The PDK used here is ASAP7 with modified .lib files: the timing, capacitance and power values were changed, while the .lef, .gds and wire RC files are unchanged. All results below are for the modified .lib, and differ from what the original PDK gives.

`config.mk`:
```
export PLATFORM = asap7
export DESIGN_NAME = cfg_dispatcher
export DESIGN_NICKNAME = d
export VERILOG_FILES = /design/src/rtl/cfg_pkg.sv /design/src/rtl/cfg_desc_fifo.sv /design/src/rtl/cfg_dispatcher.sv
export SDC_FILE = /design/constraint.sdc
export NUM_CORES = 1
export LEC_CHECK = 0
export BUFFER_PORTS_ARGS = -buffer_cell BUFx2_ASAP7_75t_R
export CELL_PAD_IN_SITES_DETAIL_PLACEMENT = 0
export CELL_PAD_IN_SITES_GLOBAL_PLACEMENT = 1
export CORE_MARGIN = 1
export CORE_UTILIZATION = 30
export CORNER = TC
export CTS_BUF_LIST = BUFx4_ASAP7_75t_R BUFx8_ASAP7_75t_R
export CTS_CLUSTER_SIZE = 28
export DETAILED_ROUTE_END_ITERATION = 12
export GPL_TIMING_DRIVEN = 0
export PLACE_DENSITY = 0.64
export RECOVER_POWER = 100
export SLEW_MARGIN = 20
export SYNTH_ARGS = -nofsm -noshare
export SYNTH_HDL_FRONTEND = slang
export SYNTH_SLANG_ARGS = --single-unit
export TC_NLDM_LIB_FILES = /design/modified/asap7sc7p5t_AO_RVT_TT_nldm_211120.lib /design/modified/asap7sc7p5t_INVBUF_RVT_TT_nldm_220122.lib /design/modified/asap7sc7p5t_OA_RVT_TT_nldm_211120.lib /design/modified/asap7sc7p5t_SIMPLE_RVT_TT_nldm_211120.lib /design/modified/asap7sc7p5t_SEQ_RVT_TT_nldm_220123.lib
```
`constraint.sdc`:
```
# times in ps, capacitances in fF
create_clock -name clk -period 810 [get_ports clk]
set_input_delay 243 -clock clk [delete_from_list [all_inputs] [get_ports clk]]
set_output_delay 243 -clock clk [all_outputs]
set_load 2 [all_outputs]
```
`src/rtl/cfg_pkg.sv`:
```
// Shared types for the configuration dispatcher: field widths, the layer
// descriptor as it sits in the FIFO, and the issue FSM state encoding.
package cfg_pkg;

  localparam int DATA_CWIDTH = 64;
  localparam int WICP_CWIDTH = 64;
  localparam int TMPC_CWIDTH = 32;
  localparam int POST_CWIDTH = 32;

  typedef struct packed {
    logic [DATA_CWIDTH-1:0] data;
    logic [WICP_CWIDTH-1:0] wicp;
    logic [TMPC_CWIDTH-1:0] tmpc;
    logic [POST_CWIDTH-1:0] post;
  } cfg_desc_t;

  typedef enum logic [1:0] {
    IDLE      = 2'd0,
    ISSUE     = 2'd1,
    WAIT_ACK  = 2'd2,
    WAIT_DONE = 2'd3
  } disp_state_e;

endpackage

```
`src/rtl/cfg_desc_fifo.sv`:
```
// Synchronous descriptor FIFO. full/empty are decoded from the registered
// occupancy count; a push while full or a pop while empty is ignored.
module cfg_desc_fifo
  import cfg_pkg::*;
#(
  parameter int DEPTH = 4
) (
  input  logic      clk,
  input  logic      rst_n,
  input  logic      push,
  input  logic      pop,
  input  cfg_desc_t din,
  output logic      full,
  output logic      empty,
  output cfg_desc_t head
);

  localparam int AW = $clog2(DEPTH);
  localparam logic [AW:0] FULL_CNT = (AW+1)'(DEPTH);

  cfg_desc_t     mem [DEPTH];
  logic [AW-1:0] wr_ptr;
  logic [AW-1:0] rd_ptr;
  logic [AW:0]   count;
  logic          do_push;
  logic          do_pop;

  assign full    = (count == FULL_CNT);
  assign empty   = (count == '0);
  assign do_push = push && !full;
  assign do_pop  = pop && !empty;
  assign head    = mem[rd_ptr];

  // Storage write; contents need no reset because count gates visibility.
  always_ff @(posedge clk) begin
    if (do_push) mem[wr_ptr] <= din;
  end

  // Pointers wrap naturally since DEPTH is a power of two.
  always_ff @(posedge clk) begin
    if (!rst_n) begin
      wr_ptr <= '0;
      rd_ptr <= '0;
      count  <= '0;
    end else begin
      if (do_push) wr_ptr <= wr_ptr + 1'b1;
      if (do_pop)  rd_ptr <= rd_ptr + 1'b1;
      case ({do_push, do_pop})
        2'b10:   count <= count + 1'b1;
        2'b01:   count <= count - 1'b1;
        default: count <= count;
      endcase
    end
  end

endmodule

```
`src/rtl/cfg_dispatcher.sv`:
```
// Initiator end of the accelerator cfg_valid/cfg_busy port: buffers host
// descriptors, issues one per run, waits for the accelerator to pick it up
// (busy rising) and to finish (busy falling), counts completed layers and
// flags a sticky error when the pick-up never comes.
module cfg_dispatcher
  import cfg_pkg::*;
#(
  parameter int DEPTH       = 4,
  parameter int ACK_TIMEOUT = 16,
  parameter int CWIDTH      = 16
) (
  input  logic                   clk,
  input  logic                   rst_n,
  input  logic                   desc_valid,
  output logic                   desc_ready,
  input  logic [DATA_CWIDTH-1:0] desc_data,
  input  logic [WICP_CWIDTH-1:0] desc_wicp,
  input  logic [TMPC_CWIDTH-1:0] desc_tmpc,
  input  logic [POST_CWIDTH-1:0] desc_post,
  input  logic                   enable,
  input  logic                   err_clear,
  output logic                   cfg_valid,
  output logic [DATA_CWIDTH-1:0] cfg_data_data,
  output logic [WICP_CWIDTH-1:0] cfg_wicp_data,
  output logic [TMPC_CWIDTH-1:0] cfg_tmpc_data,
  output logic [POST_CWIDTH-1:0] cfg_post_data,
  input  logic                   cfg_busy,
  output logic [CWIDTH-1:0]      layer_cnt,
  output logic                   layer_done,
  output logic                   idle,
  output logic                   ack_timeout
);

  localparam int TW = $clog2(ACK_TIMEOUT + 1);
  localparam logic [TW-1:0] TO_LAST = TW'(ACK_TIMEOUT - 1);

  disp_state_e   state_q;
  disp_state_e   state_d;
  cfg_desc_t     desc_in;
  cfg_desc_t     fifo_head;
  logic          fifo_full;
  logic          fifo_empty;
  logic          push;
  logic          pop;
  logic          timeout_hit;
  logic          done_hit;
  logic [TW-1:0] to_cnt;

  assign desc_in.data = desc_data;
  assign desc_in.wicp = desc_wicp;
  assign desc_in.tmpc = desc_tmpc;
  assign desc_in.post = desc_post;

  assign push       = desc_valid && !fifo_full;
  assign desc_ready = !fifo_full;
  assign cfg_valid  = (state_q == ISSUE);
  assign idle       = (state_q == IDLE) && fifo_empty;

  cfg_desc_fifo #(.DEPTH(DEPTH)) u_fifo (
    .clk   (clk),
    .rst_n (rst_n),
    .push  (push),
    .pop   (pop),
    .din   (desc_in),
    .full  (fifo_full),
    .empty (fifo_empty),
    .head  (fifo_head)
  );

  // Next-state logic; a busy accelerator or a pending error blocks issue.
  always_comb begin
    state_d     = state_q;
    pop         = 1'b0;
    timeout_hit = 1'b0;
    done_hit    = 1'b0;
    case (state_q)
      IDLE: begin
        if (enable && !fifo_empty && !cfg_busy && !ack_timeout) begin
          pop     = 1'b1;
          state_d = ISSUE;
        end
      end
      ISSUE: state_d = WAIT_ACK;
      WAIT_ACK: begin
        if (cfg_busy) begin
          state_d = WAIT_DONE;
        end else if (to_cnt == TO_LAST) begin
          timeout_hit = 1'b1;
          state_d     = IDLE;
        end
      end
      WAIT_DONE: begin
        if (!cfg_busy) begin
          done_hit = 1'b1;
          state_d  = IDLE;
        end
      end
      default: state_d = IDLE;
    endcase
  end

  // State register; reset abandons any run in flight.
  always_ff @(posedge clk) begin
    if (!rst_n) state_q <= IDLE;
    else        state_q <= state_d;
  end

  // Descriptor output registers, loaded on pop and held until the next issue.
  always_ff @(posedge clk) begin
    if (!rst_n) begin
      cfg_data_data <= '0;
      cfg_wicp_data <= '0;
      cfg_tmpc_data <= '0;
      cfg_post_data <= '0;
    end else if (pop) begin
      cfg_data_data <= fifo_head.data;
      cfg_wicp_data <= fifo_head.wicp;
      cfg_tmpc_data <= fifo_head.tmpc;
      cfg_post_data <= fifo_head.post;
    end
  end

  // Counts WAIT_ACK cycles spent without busy; restarted by every strobe.
  always_ff @(posedge clk) begin
    if (!rst_n)                              to_cnt <= '0;
    else if (state_q == ISSUE)               to_cnt <= '0;
    else if (state_q == WAIT_ACK && !cfg_busy) to_cnt <= to_cnt + 1'b1;
  end

  // Sticky timeout flag; a clear wins over a timeout in the same cycle.
  always_ff @(posedge clk) begin
    if (!rst_n)           ack_timeout <= 1'b0;
    else if (err_clear)   ack_timeout <= 1'b0;
    else if (timeout_hit) ack_timeout <= 1'b1;
  end

  // Completion pulse and wrapping layer counter.
  always_ff @(posedge clk) begin
    if (!rst_n) begin
      layer_cnt  <= '0;
      layer_done <= 1'b0;
    end else begin
      layer_done <= done_hit;
      if (done_hit) layer_cnt <= layer_cnt + 1'b1;
    end
  end

endmodule

```
`asap7_excerpts/config.mk`:
```
# Excerpt of asap7/config.mk
# A value set with ?= is a default, which the design's own settings replace.
export DONT_USE_CELLS          = *x1p*_ASAP7* *xp*_ASAP7*
export DONT_USE_CELLS          += SDF* ICG*
export IO_PLACER_H             ?= M4
export IO_PLACER_V             ?= M5
export PLACE_DENSITY ?= 0.60
export MIN_ROUTING_LAYER       ?= M2
export MIN_CLK_ROUTING_LAYER   ?= M4
export MAX_ROUTING_LAYER       ?= M7
```
`asap7_excerpts/tech.lef`:
```
# Excerpt of asap7/lef/asap7_tech_1x_201209.lef
LAYER M2
  TYPE ROUTING ;
  DIRECTION HORIZONTAL ;
  WIDTH 0.018 ;
  PITCH 0.045 0.036 ;
END M2
LAYER M3
  TYPE ROUTING ;
  DIRECTION VERTICAL ;
  PITCH 0.036 ;
  WIDTH 0.018 ;
END M3
LAYER M4
  TYPE ROUTING ;
  DIRECTION HORIZONTAL ;
  PITCH 0.048 ;
  WIDTH 0.024 ;
END M4
LAYER M5
  TYPE ROUTING ;
  DIRECTION VERTICAL ;
  PITCH 0.048 ;
  WIDTH 0.024 ;
END M5
LAYER M6
  TYPE ROUTING ;
  DIRECTION HORIZONTAL ;
  PITCH 0.064 ;
  WIDTH 0.032 ;
END M6
LAYER M7
  TYPE ROUTING ;
  DIRECTION VERTICAL ;
  PITCH 0.064 ;
  WIDTH 0.032 ;
  TYPE ROUTING ;
  DIRECTION VERTICAL ;
END M7
# Excerpt of asap7/lef/asap7sc7p5t_28_R_1x_220121a.lef
SITE asap7sc7p5t
  CLASS CORE ;
  SIZE 0.054 BY 0.270 ;
END asap7sc7p5t
```
`asap7_excerpts/setRC.tcl`:
```
# Excerpt of asap7/setRC.tcl
# Resistance in kohm and capacitance in fF, per um of wire. Final timing uses extracted values instead.
set_layer_rc -layer M2 -resistance 4.62311E-02 -capacitance 1.84542E-01
set_layer_rc -layer M3 -resistance 3.63251E-02 -capacitance 1.53955E-01
set_layer_rc -layer M4 -resistance 2.03083E-02 -capacitance 1.89434E-01
set_layer_rc -layer M5 -resistance 1.93005E-02 -capacitance 1.71593E-01
set_layer_rc -layer M6 -resistance 1.18619E-02 -capacitance 1.76146E-01
set_layer_rc -layer M7 -resistance 1.25311E-02 -capacitance 1.47030E-01
set_wire_rc -signal -resistance 3.23151E-02 -capacitance 1.73323E-01
set_wire_rc -clock -resistance 5.13971E-02 -capacitance 1.44549E-01
```
`asap7_excerpts/modified/cells.lib`:
```
/* modified .lib (not the original values) */
/* Excerpt of the modified library that the flow read. Cells: for some kinds of gate, the type with
   the most total area after synthesis of the first run. It also covers part of the worst setup path
   after layout of the first run. Some of that path's arcs have their delay table, with only the
   index points near the path's slews and loads. Further tables are examples, with their first few
   index points only. All files have the units and conditions of the first. Everything else is left
   out. */
/* /design/modified/asap7sc7p5t_AO_RVT_TT_nldm_211120.lib (modified) */
library (asap7sc7p5t_AO_RVT_TT_nldm_211120) {
  delay_model : table_lookup;
  capacitive_load_unit (1,ff);
  leakage_power_unit : "1pW";
  time_unit : "1ps";
  voltage_unit : "1V";
  nom_voltage : 0.7;
  lu_table_template (delay_template_7x7_x1) {
    variable_1 : input_net_transition;
    variable_2 : total_output_net_capacitance;
  }
  power_lut_template (power_template_7x7_x1) {
    variable_1 : input_transition_time;
    variable_2 : total_output_net_capacitance;
  }
  cell (AO21x1_ASAP7_75t_R) {
    area : 0.08748;
    leakage_power () {
      value : 115.266;
    }
    pin (Y) {
      direction : output;
      function : "(A1 * A2) + (B)";
      timing () {
        related_pin : "A1";
        timing_sense : positive_unate;
        timing_type : combinational;
        cell_rise (delay_template_7x7_x1) {
          index_1 ("5, 10");
          index_2 ("0.72, 1.44, 2.88");
          values ( \
            "16.1554, 19.3262, 25.0881", \
            "17.2288, 20.3982, 26.1547" \
          );
        }
      }
      internal_power () {
        related_pin : "B";
        when : "(!A1 * !A2)";
        rise_power (power_template_7x7_x1) {
          index_1 ("5, 10");
          index_2 ("0.72, 1.44");
          values ( \
            "0.201133, 0.209201", \
            "0.192855, 0.200467" \
          );
        }
      }
    }
    pin (A1) {
      direction : input;
      capacitance : 0.539344;
    }
    pin (A2) {
      direction : input;
      capacitance : 0.552919;
    }
    pin (B) {
      direction : input;
      capacitance : 0.553615;
    }
  }
}
/* /design/modified/asap7sc7p5t_INVBUF_RVT_TT_nldm_220122.lib (modified) */
library (asap7sc7p5t_INVBUF_RVT_TT_nldm_211120) {
  lu_table_template (delay_template_7x7_x1) {
    variable_1 : input_net_transition;
    variable_2 : total_output_net_capacitance;
  }
  cell (BUFx2_ASAP7_75t_R) {
    area : 0.0729;
    leakage_power () {
      value : 219.646;
    }
    pin (Y) {
      direction : output;
      function : "A";
      timing () {
        related_pin : "A";
        timing_sense : positive_unate;
        timing_type : combinational;
        cell_rise (delay_template_7x7_x1) {
          index_1 ("10, 20, 40");
          index_2 ("1.44, 2.88, 5.76");
          values ( \
            "28.7861, 33.7794, 43.139", \
            "33.7557, 38.7828, 47.9334", \
            "41.9962, 47.1808, 56.4268" \
          );
        }
      }
    }
    pin (A) {
      direction : input;
      capacitance : 0.630449;
    }
  }
  cell (INVx1_ASAP7_75t_R) {
    area : 0.04374;
    leakage_power () {
      value : 47.5777;
    }
    pin (Y) {
      direction : output;
      function : "!A";
      timing () {
        related_pin : "A";
        timing_sense : negative_unate;
        timing_type : combinational;
        cell_rise (delay_template_7x7_x1) {
          index_1 ("5, 10, 20");
          index_2 ("0.72, 1.44, 2.88");
          values ( \
            "7.59787, 10.8254, 17.1331", \
            "9.5693, 12.7775, 19.0442", \
            "12.7525, 16.7955, 23.2811" \
          );
        }
      }
    }
    pin (A) {
      direction : input;
      capacitance : 0.663323;
    }
  }
}
/* /design/modified/asap7sc7p5t_OA_RVT_TT_nldm_211120.lib (modified) */
library (asap7sc7p5t_OA_RVT_TT_nldm_211120) {
  lu_table_template (delay_template_7x7_x1) {
    variable_1 : input_net_transition;
    variable_2 : total_output_net_capacitance;
  }
  cell (OA211x2_ASAP7_75t_R) {
    area : 0.11664;
    leakage_power () {
      value : 291.541;
    }
    pin (Y) {
      direction : output;
      function : "(A1 * B * C) + (A2 * B * C)";
      timing () {
        related_pin : "A1";
        timing_sense : positive_unate;
        timing_type : combinational;
        cell_rise (delay_template_7x7_x1) {
          index_1 ("5, 10");
          index_2 ("1.44, 2.88, 5.76");
          values ( \
            "43.2417, 50.1234, 61.6131", \
            "45.5577, 52.448, 63.9241" \
          );
        }
      }
    }
    pin (A1) {
      direction : input;
      capacitance : 0.644281;
    }
    pin (A2) {
      direction : input;
      capacitance : 0.682319;
    }
    pin (B) {
      direction : input;
      capacitance : 0.519832;
    }
    pin (C) {
      direction : input;
      capacitance : 0.533879;
    }
  }
}
/* /design/modified/asap7sc7p5t_SIMPLE_RVT_TT_nldm_211120.lib (modified) */
library (asap7sc7p5t_SIMPLE_RVT_TT_nldm_211120) {
  lu_table_template (delay_template_7x7_x1) {
    variable_1 : input_net_transition;
    variable_2 : total_output_net_capacitance;
  }
  power_lut_template (power_template_7x7_x1) {
    variable_1 : input_transition_time;
    variable_2 : total_output_net_capacitance;
  }
  cell (AND3x1_ASAP7_75t_R) {
    area : 0.08748;
    leakage_power () {
      value : 138.041;
    }
    pin (Y) {
      direction : output;
      function : "(A * B * C)";
      timing () {
        related_pin : "A";
        timing_sense : positive_unate;
        timing_type : combinational;
        cell_rise (delay_template_7x7_x1) {
          index_1 ("5, 10, 20");
          index_2 ("0.72, 1.44");
          values ( \
            "19.0558, 22.3465", \
            "20.1831, 23.515", \
            "22.6766, 25.9127" \
          );
        }
      }
    }
    pin (A) {
      direction : input;
      capacitance : 0.684116;
    }
    pin (B) {
      direction : input;
      capacitance : 0.641497;
    }
    pin (C) {
      direction : input;
      capacitance : 0.640656;
    }
  }
  cell (NAND2x1_ASAP7_75t_R) {
    area : 0.08748;
    leakage_power () {
      value : 168.786;
    }
    pin (Y) {
      direction : output;
      function : "(!A) + (!B)";
      timing () {
        related_pin : "A";
        timing_sense : negative_unate;
        timing_type : combinational;
        cell_rise (delay_template_7x7_x1) {
          index_1 ("20, 40, 80, 160");
          index_2 ("1.44, 2.88, 5.76, 11.52");
          values ( \
            "22.8805, 29.9975, 43.9903, 71.8382", \
            "30.8908, 39.2171, 53.3404, 80.8819", \
            "42.5139, 53.6216, 71.1832, 99.5848", \
            "58.7464, 73.8941, 98.1957, 135.204" \
          );
        }
      }
    }
    pin (A) {
      direction : input;
      capacitance : 1.17832;
    }
    pin (B) {
      direction : input;
      capacitance : 1.17849;
    }
  }
  cell (NOR2x1_ASAP7_75t_R) {
    area : 0.08748;
    leakage_power () {
      value : 125.556;
    }
    pin (Y) {
      direction : output;
      function : "(!A * !B)";
      timing () {
        related_pin : "A";
        timing_sense : negative_unate;
        timing_type : combinational;
        cell_rise (delay_template_7x7_x1) {
          index_1 ("5, 10, 20");
          index_2 ("0.72, 1.44, 2.88");
          values ( \
            "12.155, 15.8294, 23.068", \
            "14.1242, 17.8276, 25.1039", \
            "17.2507, 21.3716, 28.687" \
          );
        }
      }
      internal_power () {
        related_pin : "B";
        rise_power (power_template_7x7_x1) {
          index_1 ("5, 10");
          index_2 ("0.72, 1.44, 2.88");
          values ( \
            "0.294224, 0.299991, 0.304134", \
            "0.284896, 0.293769, 0.29623" \
          );
        }
      }
    }
    pin (A) {
      direction : input;
      capacitance : 0.961306;
    }
    pin (B) {
      direction : input;
      capacitance : 0.976493;
    }
  }
  cell (OR2x2_ASAP7_75t_R) {
    area : 0.08748;
    pin (Y) {
      direction : output;
      function : "(A) + (B)";
      timing () {
        related_pin : "B";
        timing_sense : positive_unate;
        timing_type : combinational;
        cell_rise (delay_template_7x7_x1) {
          index_1 ("40, 80, 160");
          index_2 ("1.44, 2.88, 5.76");
          values ( \
            "45.611, 51.111, 60.9101", \
            "57.819, 63.5294, 73.424", \
            "74.2674, 80.4064, 90.6354" \
          );
        }
      }
    }
    pin (A) {
      direction : input;
      capacitance : 0.486448;
    }
    pin (B) {
      direction : input;
      capacitance : 0.499933;
    }
  }
  cell (OR3x1_ASAP7_75t_R) {
    area : 0.08748;
    leakage_power () {
      value : 95.8229;
    }
    pin (Y) {
      direction : output;
      function : "(A) + (B) + (C)";
    }
    pin (A) {
      direction : input;
      capacitance : 0.567849;
    }
    pin (B) {
      direction : input;
      capacitance : 0.53094;
    }
    pin (C) {
      direction : input;
      capacitance : 0.531214;
    }
  }
  cell (XNOR2x2_ASAP7_75t_R) {
    area : 0.16038;
    leakage_power () {
      value : 229.441;
    }
    pin (Y) {
      direction : output;
      function : "(A * B) + (!A * !B)";
      timing () {
        related_pin : "A";
        timing_sense : positive_unate;
        timing_type : combinational;
        when : "B";
        cell_rise (delay_template_7x7_x1) {
          index_1 ("5, 10, 20");
          index_2 ("1.44, 2.88");
          values ( \
            "21.4503, 25.0704", \
            "22.5813, 26.2009", \
            "24.7835, 28.391" \
          );
        }
      }
    }
    pin (A) {
      direction : input;
      capacitance : 1.21582;
    }
    pin (B) {
      direction : input;
      capacitance : 1.17544;
    }
  }
}
/* /design/modified/asap7sc7p5t_SEQ_RVT_TT_nldm_220123.lib (modified) */
library (asap7sc7p5t_SEQ_RVT_TT_nldm_220123) {
  lu_table_template (delay_template_7x7) {
    variable_1 : input_net_transition;
    variable_2 : total_output_net_capacitance;
  }
  power_lut_template (passive_power_template_7x1) {
    variable_1 : input_transition_time;
  }
  cell (DFFHQNx1_ASAP7_75t_R) {
    area : 0.2916;
    leakage_power () {
      value : 243.521;
    }
    pin (QN) {
      direction : output;
      function : "IQN";
      timing () {
        related_pin : "CLK";
        timing_sense : non_unate;
        timing_type : rising_edge;
        cell_fall (delay_template_7x7) {
          index_1 ("10, 20, 40");
          index_2 ("2.88, 5.76, 11.52");
          values ( \
            "59.4694, 71.6476, 91.8616", \
            "62.6752, 74.8564, 95.0774", \
            "68.1905, 80.3737, 100.61" \
          );
        }
      }
    }
    pin (CLK) {
      direction : input;
      capacitance : 0.488978;
      internal_power () {
        when : "(!D * !QN)";
        fall_power (passive_power_template_7x1) {
          index_1 ("5, 10, 20");
          values ( \
            "1.11324, 1.10659, 1.09514" \
          );
        }
      }
    }
    pin (D) {
      direction : input;
      capacitance : 0.575587;
    }
    ff (IQN,IQNN) {
      clocked_on : "CLK";
      next_state : "!D";
    }
  }
}
```
Results with the modified .lib:
Word-level counts from Yosys, hierarchy flattened
Memories as Yosys holds them, arrays and structs flattened. A register that Yosys moved wholly into a read port is not among the register bits.
Cells that the tools add are included.

storage, ports and cells
  bits in latches = 0
  memory bits (writable) = 768
  bits of input ports = 198
  memories kept = 1
  output and inout bits = 213
  word-level logic and storage cells = 60
  bits in registers = 32
  bits in read-only memories = 0

operators by class
  shifts and indexed selects = 0
  $add $sub $neg = 6
  multiplexer cells = 15
  equality and inequality tests = 10
  multipliers = 0
  bitwise logic cells = 1
  divide/modulo/power cells = 0
  reduce and logical (&&, ||, !) cells = 19
  $lt $le $gt $ge = 0

memory list
  memory      words  width  rd ports  clocked after memory_dff  write ports  line                 RTL
  u_fifo.mem  4      192    1         1                         1            cfg_desc_fifo.sv:21  cfg_desc_t mem [DEPTH];

operators by type and width
  cell                   count
  $add 16x1->16 const B  1
  $mux 1                 9
  $logic_and 1x1->1      8
  $mux 2                 4
  $pmux 2 s4             1
  $eq 2x2->1 const B     3
  $pmux 3 s2             1
  $add 5x1->5 const B    1
  $eq 5x4->1 const B     1
  $logic_not 1->1        5
  $add 2x1->2 const B    2
  $eq 2x1->1 const B     2
  $reduce_or 2->1        2
  $add 3x1->3 const B    1
  $eq 3x3->1 const B     1
  $logic_not 3->1        1
  $ne 3x3->1 const B     1
  $reduce_and 3->1       1
  $sub 3x1->3 const B    1
  $logic_not 2->1        1
  $ne 2x1->1 const B     1
  $ne 2x2->1 const B     1
  $reduce_bool 2->1      1
  $not 1->1              1

Depth between registers and ports, before layout
Gate-level depths: netlist of the first run.

  depth in word-level cells = 10
  depth in mapped cells = 8
  gate-level depth less buffers = 5

By module
Synthesis of the first run repeated with hierarchy kept, for this count alone.

unflattened totals
  cells, all modules = 5,396
  area total of the unflattened synthesis = 645.209 um2

modules (own cells, without submodules)
  module          cells an instance  area each (um2)  instances  seq. area each (um2)
  cfg_desc_fifo   4,428              517.226          1          226.573
  cfg_dispatcher  968                127.983          1          63.277

Least setup slack after synthesis of the first run
Ideal clock, no wire load.

  path type = input to register
  from = in cfg_busy
  to = reg layer_cnt[14]
  data arrival time = 572.3 ps
  stages = 6
  library setup time = 19.6 ps
  slack = 218.0 ps
  cell sequence = OR5x1 BUFx3 OR3x2 OR4x1 OAI21x1 AND3x2

between the ends
  cells in the longest elaborated chain, start to end = 2

ends and longest elaborated chain
  item                    line                   RTL
  start: declaration      cfg_dispatcher.sv:27   input logic cfg_busy,
  $mux 1                  cfg_dispatcher.sv:93   if (!cfg_busy) begin
  $mux 1                  cfg_dispatcher.sv:76   case (state_q)
  end signal: assignment  cfg_dispatcher.sv:144  if (done_hit) layer_cnt <= layer_cnt + 1'b1;
  end: declaration        cfg_dispatcher.sv:28   output logic [CWIDTH-1:0] layer_cnt,

No other way between the ends.
A chain may end at the register's enable or synchronous reset.

Final worst setup path of the first run
  from = reg u_fifo.count[0]
  to = out desc_ready

between the ends
  cells in the longest elaborated chain, start to end = 2

ends and longest elaborated chain
  item                      line                  RTL
  start: declaration        cfg_desc_fifo.sv:24   logic [AW:0] count;
  start signal: assignment  cfg_desc_fifo.sv:49   2'b10: count <= count + 1'b1;
  start signal: assignment  cfg_desc_fifo.sv:50   2'b01: count <= count - 1'b1;
  start signal: assignment  cfg_desc_fifo.sv:51   default: count <= count;
  $eq 3x3->1                cfg_desc_fifo.sv:28   assign full = (count == FULL_CNT);
  $logic_not 1->1           cfg_dispatcher.sv:55  assign desc_ready = !fifo_full;
  end: declaration          cfg_dispatcher.sv:15  output logic desc_ready,

No other way between the ends.

Use of the excerpt's cells after synthesis of the first run
instances and area
  library cell                   count  area of all instances (um2)
  DFFHQNx1                       992    289.267
  AO21x1                         773    67.622
  NOR2x1                         770    67.360
  OA211x2                        576    67.185
  NAND2x1                        397    34.730
  INVx1                          608    26.594
  BUFx2                          254    18.517
  OR3x1                          203    17.758
  AND3x1                         22     1.925
  XNOR2x2                        9      1.443
  OR2x2                          9      0.787
  types not in the excerpt (16)  157    15.353
  total                          4,770  608.540

Slew, load and delay along the final worst setup path of the first run
Loads are pin plus wire capacitance. Wire resistance can move a delay away from a plain table lookup.

launch
  path type = register to output
  launch clock arrival = 177.8 ps

arcs
  library cell  pins     edges       wire delay to the input (ps)  slew at the input (ps)  fanout  output load (fF)  cell delay (ps)
  DFFHQNx1      CLK->QN  rise->fall  0.0                           23.5                    6       5.79              75.6
  NAND2x1       A->Y     fall->rise  0.6                           53.8                    4       3.76              48.8
  OR2x2         B->Y     rise->rise  0.2                           58.6                    1       3.00              56.9
  BUFx2         A->Y     rise->rise  1.3                           31.1                    1       2.16              40.8

end of the path
  data arrival time = 402.2 ps
  data required time = 567.0 ps
  slack = 164.8 ps

Results with the modified .lib:
==> flow_metrics.env, run 1 <==
export IMPL_hold_viol_final=0
export IMPL_synth_simple_area_share_pct=20.67
export IMPL_cp_end_kind="output pin"
export IMPL_antenna_left=0
export IMPL_status="finished clean"
export IMPL_gp_routability_congestion=0.5557
export IMPL_m2_usage_pct=23.19
export IMPL_yosysMostFrequentCell="DFFHQNx1"
export IMPL_synth_common_cells="992 x DFFHQNx1, 773 x AO21x1, 770 x NOR2x1"
export IMPL_clock_latency_ps=179
export IMPL_num_vias=43460
export IMPL_max_slew_margin_pct=50.18
export IMPL_cp_required_ps=567
export IMPL_dp_hpwl_mm=12.71
export IMPL_fin_ws_ps=164.8
export IMPL_vias_per_cell=7.507
export IMPL_ys_warn_count=1
export IMPL_syn_area_um2=608.5
export IMPL_cts_buffers=109
export IMPL_synth_compound_area_share_pct=22.31
export IMPL_power_frac_seq_pct=57.2
export IMPL_die_x_um=47.04
export IMPL_power_leakage_nw=764.5
export IMPL_diodes=0
export IMPL_grtUsageTotal_pct=9.543
export IMPL_cts_max_level=3
export IMPL_hold_class="reg2reg"
export IMPL_critPathMaxStageDelay_ps=76
export IMPL_worstSetupPathType="reg2out"
export IMPL_fin_util_pct=33.62
export IMPL_cts_root_buf="BUFx8"
export IMPL_critPathTopFamily="simple AND/OR/NAND/NOR gates"
export IMPL_ys_ff_latch=992
export IMPL_cts_sinks=992
export IMPL_synth_top_area_share_pct=47.53
export IMPL_async_flop_share_pct=0
export IMPL_setup_tns_ps=0
export IMPL_num_fill_cells=9704
export IMPL_reg2reg_to="cfg_wicp_data[56]"
export IMPL_path_cells="NAND2x1, OR2x2, BUFx2"
export IMPL_path_buf_inv=1
export IMPL_peakVddDrop_mv=2.769
export IMPL_grt_pass1_vias=38150
export IMPL_grt_setup_unrepaired="false"
export IMPL_synth_xor_area_share_pct=0.2635
export IMPL_dieArea_mm2=0.002213
export IMPL_ff2ff_setup_slack_ps=188
export IMPL_ys_flop_type="DFFHQNx1"
export IMPL_holdBufCountCts=0
export IMPL_cts_tree="done"
export IMPL_drt_pass1_iter_count=4
export IMPL_gr_max_usage_layer="M2"
export IMPL_drtIter0Drc=926
export IMPL_maxCapViolations=0
export IMPL_use_m3_pct=18.26
export IMPL_area_growth_syn_to_layout_pct=11.39
export IMPL_ff2ff_path_depth=7
export IMPL_seq_area_frac_synth_pct=47.53
export IMPL_cp_arrival_ps=402
export IMPL_slowest_stage="DFFHQNx1"
export IMPL_final_area_um2=677.8
export IMPL_die_h_um=47.04
export IMPL_p_switching_mw=1.504
export IMPL_rr_startpoint="u_fifo.rd_ptr[1]"
export IMPL_ctsResizeCount=0
export IMPL_synth_area_leaders="DFFHQNx1 48%, AO21x1 11%, NOR2x1 11%, OA211x2 11%, NAND2x1 5.7%"
export IMPL_synth_comb_area_leader="compound AO/OA/AOI/OAI gates"
export IMPL_cts_setup_buffers=0
export IMPL_synthDistinctLibCells=27
export IMPL_grt_pass1_wl_mm=25.17
export IMPL_drive_gt1_share_pct=29.54
export IMPL_grt_overflow_total=0
export IMPL_clk_path_buf_depth=3
export IMPL_power_share_clock_pct=20.9
export IMPL_rows=166
export IMPL_synth_adder_area_share_pct=0
export IMPL_io_buffers=409
export IMPL_fmax_ghz=1.550
export IMPL_cts_clk_slew_worst_paths_ps=24
export IMPL_nets=5488
export IMPL_dpl_cell_area_um2=650.5
export IMPL_place_ws_ps=88.31
export IMPL_yosysTopAreaCell="DFFHQNx1"
export IMPL_use_m4_pct=2.459
export IMPL_comb_power_share_pct=21.9
export IMPL_start_util_pct=30.18
export IMPL_wl_mm=18.15
export IMPL_slew_violations=0
export IMPL_core_area_mm2=0.002016
export IMPL_finalSetupViolations=0
export IMPL_min_period_over_period_pct=79.66
export IMPL_hold_end="layer_cnt[1]"
export IMPL_synth_nets=4968
export IMPL_hp_start="layer_cnt[1]"
export IMPL_path_max_fanout=6
export IMPL_internal_power_mw=6.732
export IMPL_route_detailed_drc=0
export IMPL_swShare_pct=18.26
export IMPL_wl_per_cell_um=3.134
export IMPL_io_pins=411
export IMPL_fin_crit_ps=645.2
export IMPL_power_density_mw_per_mm2=12150
export IMPL_grt_max_degree=15
export IMPL_whs_path_depth=2
export IMPL_netlist_instances=4770
export IMPL_tightest_slew_ps=159.4
export IMPL_finClkSkew_ps=16.55
export IMPL_crit_path_start_kind="flop"
export IMPL_avgSynthCellArea_um2=0.1276
-- cells in the final DEF, fill, tap and decap left out --
cell and instances:
INVx1 608, INVx4 1, NOR3x1 2, INVx5 2
BUFx4 37, AND2x2 13, OA21x2 5, NAND3x1 2
INVx3 3, BUFx4f 1, OA211x2 576, BUFx2 740
XOR2x2 1, AND3x2 1, AND4x1 3, OR5x1 2
AO21x1 773, OAI21x1 4, NOR2x1 770, OR2x2 9
BUFx8 138, AND3x1 22, BUFx3 37, OR3x1 204
NAND2x1 397, OR4x1 7, XNOR2x2 9, DFFHQNx1 992
INVx2 12, INVx6 2
-- worst register-to-register path: cells and delay by family (launching register included) --
family	cells	stage delay, ps
buf+inv	4	351
compound gates	2	147
simple gates	1	61
flops	1	51
-- logic make-up after synthesis --
family	count (synthesis)
simple gates	1432
buf+inv	978
xor+xnor	10
flops	992
compound gates	1358
-- layer usage --
| metal | wire length, um | up-vias |
|---|---|---|
| M1 | - | 16640 |
| M2 | 7730 | 24170 |
| M3 | 8199 | 2188 |
| M4 | 1441 | 448 |
| M5 | 773 | 6 |
| M6 | 0 | 0 |
| M7 | 0 | - |
-- worst max-delay path by stage --
stage / slack, ps / endpoint / depth (start not counted) / from
floorplan: 218 / layer_cnt[14] / 6 / cfg_busy
global placement: 90 / cfg_post_data[7] / 7 / enable
detailed placement: 88 / cfg_tmpc_data[13] / 7 / enable
CTS: 141 / desc_ready / 3 / u_fifo.count[0]
global route: 135 / desc_ready / 3 / u_fifo.count[0]
finish: 165 / desc_ready / 3 / u_fifo.count[0]
-- layout make-up --
class,count,area (um2),share of cell area [%]
inverter,609,26.65,3.932
tap,416,12.13,1.790
sequential,992,289.3,42.68
clock inverter,19,1.385,0.2043
buffer,369,27.48,4.055
multi-input combinational,2800,263.2,38.83
timing repair buffer,409,29.82,4.399
clock buffer,175,27.92,4.119
-- registers in the layout (all words and copies together) (netlist names), 2 cells and up --
| signal | cells |
|---|---|
| cfg_data_data | 64 |
| cfg_post_data | 32 |
| cfg_tmpc_data | 32 |
| cfg_wicp_data | 64 |
| layer_cnt | 16 |
| state_q | 2 |
| to_cnt | 5 |
| u_fifo.count | 3 |
| u_fifo.mem | 768 |
| u_fifo.rd_ptr | 2 |
| u_fifo.wr_ptr | 2 |
-- power groups by stage --
| stage | sequential (mW) | combinational [mW] | clock, mW |
|---|---|---|---|
| global placement | 4.84 | 1.80 | 0 |
| detailed placement | 4.84 | 1.81 | 0 |
| finish | 4.71 | 1.80 | 1.72 |
| global route | 4.74 | 1.88 | 1.79 |
| CTS | 4.71 | 1.82 | 1.73 |
| floorplan | 4.82 | 1.59 | 0 |
-- through the flow --
| stage | total power, mW | instances | hold slack, ps |
|---|---|---|---|
| floorplan | 6.409 | 4770 | 68.38 |
| global placement | 6.646 | 5595 | 71.63 |
| detailed placement | 6.654 | 5595 | 71.13 |
| CTS | 8.266 | 5789 | 71.37 |
| global route | 8.412 | 5789 | 73.54 |
| finish | 8.236 | 5789 | 71.29 |
Note: power is estimated with default switching activity, not from simulation.
==> inputs of run 2 (changes only) <==
Clock period 810 ps to 636 ps, I/O delays scaled along.
Results with the modified .lib:
==> run 2 against run 1 <==
Compared with the run above: die area unchanged; power increased by 27%; combinational power is 28% higher; hold slack got worse by 25 ps; utilization barely moved; global-route usage did not move; clock power rose by 27%; sequential cell count unchanged; sequential share of layout area about the same.
==> flow_metrics.env, run 2 (synthesized netlist as in run 1, its figures left out) <==
export IMPL_gp_routability_congestion=0.5557
export IMPL_diodes=0
export IMPL_finalSetupViolations=0
export IMPL_drtIter0Drc=918
export IMPL_wl_mm=18.14
export IMPL_regMostFlops="u_fifo.mem"
export IMPL_setup_tns_ps=0
export IMPL_slowest_stage="OR4x1"
export IMPL_grt_pass1_wl_mm=25.17
export IMPL_grt_overflow_total=0
export IMPL_grtUsageTotal_pct=9.543
export IMPL_power_leakage_nw=765.7
export IMPL_hold_class="in2reg"
export IMPL_grt_setup_unrepaired="false"
export IMPL_drive_gt1_share_pct=29.54
export IMPL_dp_hpwl_mm=12.71
export IMPL_min_period_over_period_pct=95.07
export IMPL_hold_viol_final=0
export IMPL_num_vias=43410
export IMPL_dieArea_mm2=0.002213
export IMPL_path_max_fanout=10
export IMPL_cp_arrival_ps=766
export IMPL_peakVddDrop_mv=3.527
export IMPL_path_buf_inv=3
export IMPL_cts_tree="done"
export IMPL_layout_common_cells="992 x DFFHQNx1, 773 x AO21x1, 770 x NOR2x1"
export IMPL_slew_violations=0
export IMPL_clock_latency_ps=179
export IMPL_die_h_um=47.04
export IMPL_start_util_pct=30.18
export IMPL_die_x_um=47.04
export IMPL_rr_startpoint="state_q[1]"
export IMPL_finalPower_mw=10.49
export IMPL_whs_ps=45.81
export IMPL_cts_root_buf="BUFx8"
export IMPL_dpl_cell_area_um2=650.5
export IMPL_cts_buffers=109
export IMPL_final_common_cell="DFFHQNx1"
export IMPL_path_cells="BUFx2, NAND3x1, OR4x1, BUFx2, BUFx2, OR3x1, OA211x2"
export IMPL_crit_start="state_q[1]"
export IMPL_crit_path_start_kind="flop"
export IMPL_largestRegisters="u_fifo.mem x768, cfg_data_data x64, cfg_wicp_data x64"
export IMPL_cp_required_ps=797
export IMPL_area_growth_syn_to_layout_pct=11.42
export IMPL_status="finished clean"
export IMPL_nets=5488
export IMPL_num_fill_cells=9707
export IMPL_cts_setup_buffers=0
export IMPL_tightest_slew_ps=158.0
export IMPL_fin_util_pct=33.63
export IMPL_worstSetupPathType="reg2reg"
export IMPL_largest_reg_flops=768
export IMPL_ff2ff_setup_slack_ps=31
export IMPL_vias_per_cell=7.499
export IMPL_max_slew_margin_pct=50.63
export IMPL_fmax_ghz=1.654
export IMPL_ff2ff_path_depth=7
export IMPL_critPathMaxStageDelay_ps=116
export IMPL_cp_end_kind="flop"
export IMPL_hp_start="desc_data[38]"
export IMPL_critPathTopFamily="buffers and inverters"
export IMPL_io_pins=411
export IMPL_cts_clk_slew_worst_paths_ps=26
export IMPL_clk_path_buf_depth=3
export IMPL_grt_max_degree=15
export IMPL_final_area_um2=678.0
export IMPL_whs_path_depth=2
export IMPL_antenna_left=0
export IMPL_holdBufCountCts=0
export IMPL_core_area_mm2=0.002016
export IMPL_ctsResizeCount=0
export IMPL_cts_sinks=992
export IMPL_io_buffers=409
export IMPL_drt_pass1_iter_count=4
export IMPL_fin_crit_ps=604.7
export IMPL_maxCapViolations=0
export IMPL_finClkSkew_ps=16.56
export IMPL_route_detailed_drc=0
export IMPL_worst_path_most_repeated_cell="BUFx2"
export IMPL_reg2reg_to="cfg_data_data[27]"
export IMPL_wl_per_cell_um=3.134
export IMPL_grt_pass1_vias=38150
export IMPL_hold_end="u_fifo.mem[0][166]"
export IMPL_power_density_mw_per_mm2=15470
export IMPL_cts_max_level=3
export IMPL_rows=166
run 2: cell count changes in the layout (fill, tap and decap cells not counted):
| cell | delta |
|---|---|
| BUFx2 | -3 |
| BUFx6f | +3 |
run 2: area by class of cell:
type / instances / area (um2) / share of cell area [%]
clock buffer: 175 / 27.92 / 4.118
clock inverter: 19 / 1.385 / 0.2043
sequential: 992 / 289.3 / 42.66
timing repair buffer: 409 / 29.82 / 4.397
multi-input combinational: 2800 / 263.2 / 38.81
buffer: 369 / 27.70 / 4.086
inverter: 609 / 26.65 / 3.931
tap: 416 / 12.13 / 1.789
run 2: metrics by stage:
step	setup WS (ps)	instances
after floorplan	96.25	4770
after global routing	13.46	5789
final	31.34	5789
after CTS	18.86	5789
after global placement	-31.51	5595
after detailed placement	-33.49	5595
run 2: worst reg2reg max path: stages, from the launching register on:
cell	delay [ps]
DFFHQNx1	52
BUFx2	48
NAND3x1	20
OR4x1	116
BUFx2	109
BUFx2	101
OR3x1	70
OA211x2	71
run 2: worst max path at each step:
stage	slack, ps	endpoint	cells past startpoint
finish	31	cfg_data_data[27]	7
global route	13	desc_ready	3
CTS	19	desc_ready	3
detailed placement	-33	cfg_tmpc_data[13]	7
global placement	-32	cfg_post_data[7]	7
floorplan	96	layer_cnt[14]	6
run 2: power by group:
part / internal (mW) / switching (mW) / leakage [nW]
registers: 5.57 / 0.436 / 239
logic: 1.52 / 0.779 / 465
clock network: 1.49 / 0.700 / 61.5
total: 8.57 / 1.91 / 766
run 2: metal layers:
layer	vias to the layer above	routed length (um)	GRT usage, %
M4	447	1443	2.459
M1	16640	-	-
M6	0	0	0
M2	24110	7724	23.19
M7	-	0	0
M3	2201	8201	18.26
M5	6	773	2.811
==> inputs of run 3 (changes only) <==
Settings changed: CORE_UTILIZATION 30 to 49, PLACE_DENSITY 0.64 to 0.91.
Results with the modified .lib:
==> run 3 against run 2 <==
Compared with the run above: global-route usage grew 3.4 points; clock power shrank 4%; routed wire length shrank 15%; register-to-register slack gained 8 ps; largest cell class unchanged; via count shrank 0.12%; worst setup slack gained 8.2 ps; utilization grew 21 points; critical endpoint is now cfg_post_data[5]; final cell count shrank 1.7%; power shrank 0.84%.
==> flow_metrics.env, run 3 (synthesized netlist as in run 1, its figures left out) <==
export IMPL_power_density_mw_per_mm2=15420
export IMPL_cts_tree="done"
export IMPL_fmax_ghz=1.676
export IMPL_critPathTopFamily="buffers and inverters"
export IMPL_wl_m2_mm=5.887
export IMPL_grt_max_degree=15
export IMPL_maxCapViolations=0
export IMPL_dpl_cell_area_um2=647.9
export IMPL_worstSetupPathType="reg2reg"
export IMPL_route_detailed_drc=0
export IMPL_start_util_pct=49.24
export IMPL_hold_class="in2reg"
export IMPL_cts_max_level=3
export IMPL_die_x_um=37.24
export IMPL_grt_setup_unrepaired="false"
export IMPL_grt_pass1_vias=38430
export IMPL_num_fill_cells=6443
export IMPL_wl_per_cell_um=2.708
export IMPL_peakVddDrop_mv=4.099
export IMPL_place_ws_ps=-2.492
export IMPL_io_buffers=409
export IMPL_layout_common_cells="992 x DFFHQNx1, 773 x AO21x1, 770 x NOR2x1"
export IMPL_worst_path_most_repeated_cell="BUFx2"
export IMPL_path_buf_inv=4
export IMPL_cp_arrival_ps=760
export IMPL_largestRegisters="u_fifo.mem x768, cfg_data_data x64, cfg_wicp_data x64"
export IMPL_grt_pass1_wl_mm=22.31
export IMPL_min_period_over_period_pct=93.79
export IMPL_cts_setup_buffers=0
export IMPL_dp_hpwl_mm=10.90
export IMPL_nets=5480
export IMPL_drive_gt1_share_pct=29.43
export IMPL_rows=130
export IMPL_ctsResizeCount=0
export IMPL_cp_required_ps=800
export IMPL_tightest_slew_ps=153.2
export IMPL_final_common_cell="DFFHQNx1"
export IMPL_cts_sinks=992
export IMPL_whs_ps=41.40
export IMPL_max_slew_margin_pct=52.12
export IMPL_fin_ws_ps=39.50
export IMPL_drtIter0Drc=1028
export IMPL_final_area_um2=674.5
export IMPL_power_leakage_nw=762.1
export IMPL_core_area_mm2=0.001236
export IMPL_hold_viol_final=0
export IMPL_grtUsageTotal_pct=12.94
export IMPL_dieArea_mm2=0.001387
export IMPL_fin_util_pct=54.58
export IMPL_diodes=0
export IMPL_cp_end_kind="flop"
export IMPL_num_vias=43360
export IMPL_holdBufCountCts=0
export IMPL_finClkSkew_ps=15.45
export IMPL_grt_overflow_total=0
export IMPL_path_max_fanout=10
export IMPL_cts_root_buf="BUFx8"
export IMPL_area_growth_syn_to_layout_pct=10.84
export IMPL_slowest_stage="BUFx2"
export IMPL_clock_latency_ps=180
export IMPL_regMostFlops="u_fifo.mem"
export IMPL_clk_path_buf_depth=3
export IMPL_critPathMaxStageDelay_ps=104
export IMPL_finalPower_mw=10.40
export IMPL_fin_crit_ps=596.5
export IMPL_status="finished clean"
export IMPL_antenna_left=0
export IMPL_slew_violations=0
export IMPL_crit_path_start_kind="flop"
export IMPL_path_cells="BUFx2, BUFx2, BUFx2, BUFx2, OA211x2, OR3x1, OA211x2"
export IMPL_cts_clk_slew_worst_paths_ps=27
export IMPL_finalSetupViolations=0
export IMPL_drt_pass1_iter_count=4
export IMPL_gp_routability_congestion=0.5717
export IMPL_wl_mm=15.41
export IMPL_die_h_um=37.24
export IMPL_vias_per_cell=7.619
export IMPL_io_pins=411
export IMPL_cts_buffers=101
export IMPL_wl_m4_mm=1.760
export IMPL_wl_m3_mm=7.029
export IMPL_largest_reg_flops=768
==> run 3: changes by cell type in the layout (fill, tap and decap cells not counted), moves of 3 or more <==
cell,before,now
BUFx3,37,40
BUFx4,37,25
BUFx6f,3,0
INVx2,12,15
INVx3,3,7
==> run 3: power breakdown <==
group	leakage (nW)	switching, mW	internal, mW
logic	464	0.772	1.52
clock network	58.8	0.687	1.42
registers	239	0.442	5.57
total	762	1.90	8.50
==> run 3: area by class of cell <==
cell class                      instances  area (um2)  share of cell area, %
Buffer                                369       27.53                  4.081
Clock buffer                          161       26.35                  3.906
Clock inverter                         25       2.216                 0.3286
Inverter                              609       26.65                  3.951
Multi-Input combinational cell       2800       263.2                  39.02
Sequential cell                       992       289.3                  42.89
Tap cell                              326       9.506                  1.409
Timing Repair Buffer                  409       29.82                  4.420
==> run 3: final timing paths <==
path                                       start                to  slack [ps]  cells after the start
worst min register to register      layer_cnt[1]      layer_cnt[1]          73                      2
worst max register to register  u_fifo.rd_ptr[1]  cfg_post_data[5]          39                      7
worst max-delay path            u_fifo.rd_ptr[1]  cfg_post_data[5]          39                      7
worst min-delay path                   err_clear       ack_timeout          41                      2
==> run 3: metrics by stage <==
stage	instances	TNS (ps)
after floorplan	4770	0
after global placement	5505	-5.185
after detailed placement	5505	-47.62
after CTS	5691	0
after global routing	5691	0
final	5691	0
==> run 3: metal layers <==
metal  vias up  global-route usage (%)  share of wire (%)
M1       16630                       -                  -
M2       23390                   31.11                 38
M3        2867                   24.90                 46
M4         461                   3.273                 11
M5          12                   4.306                4.7
M6           0                       0              0.013
M7           -                       0                  0
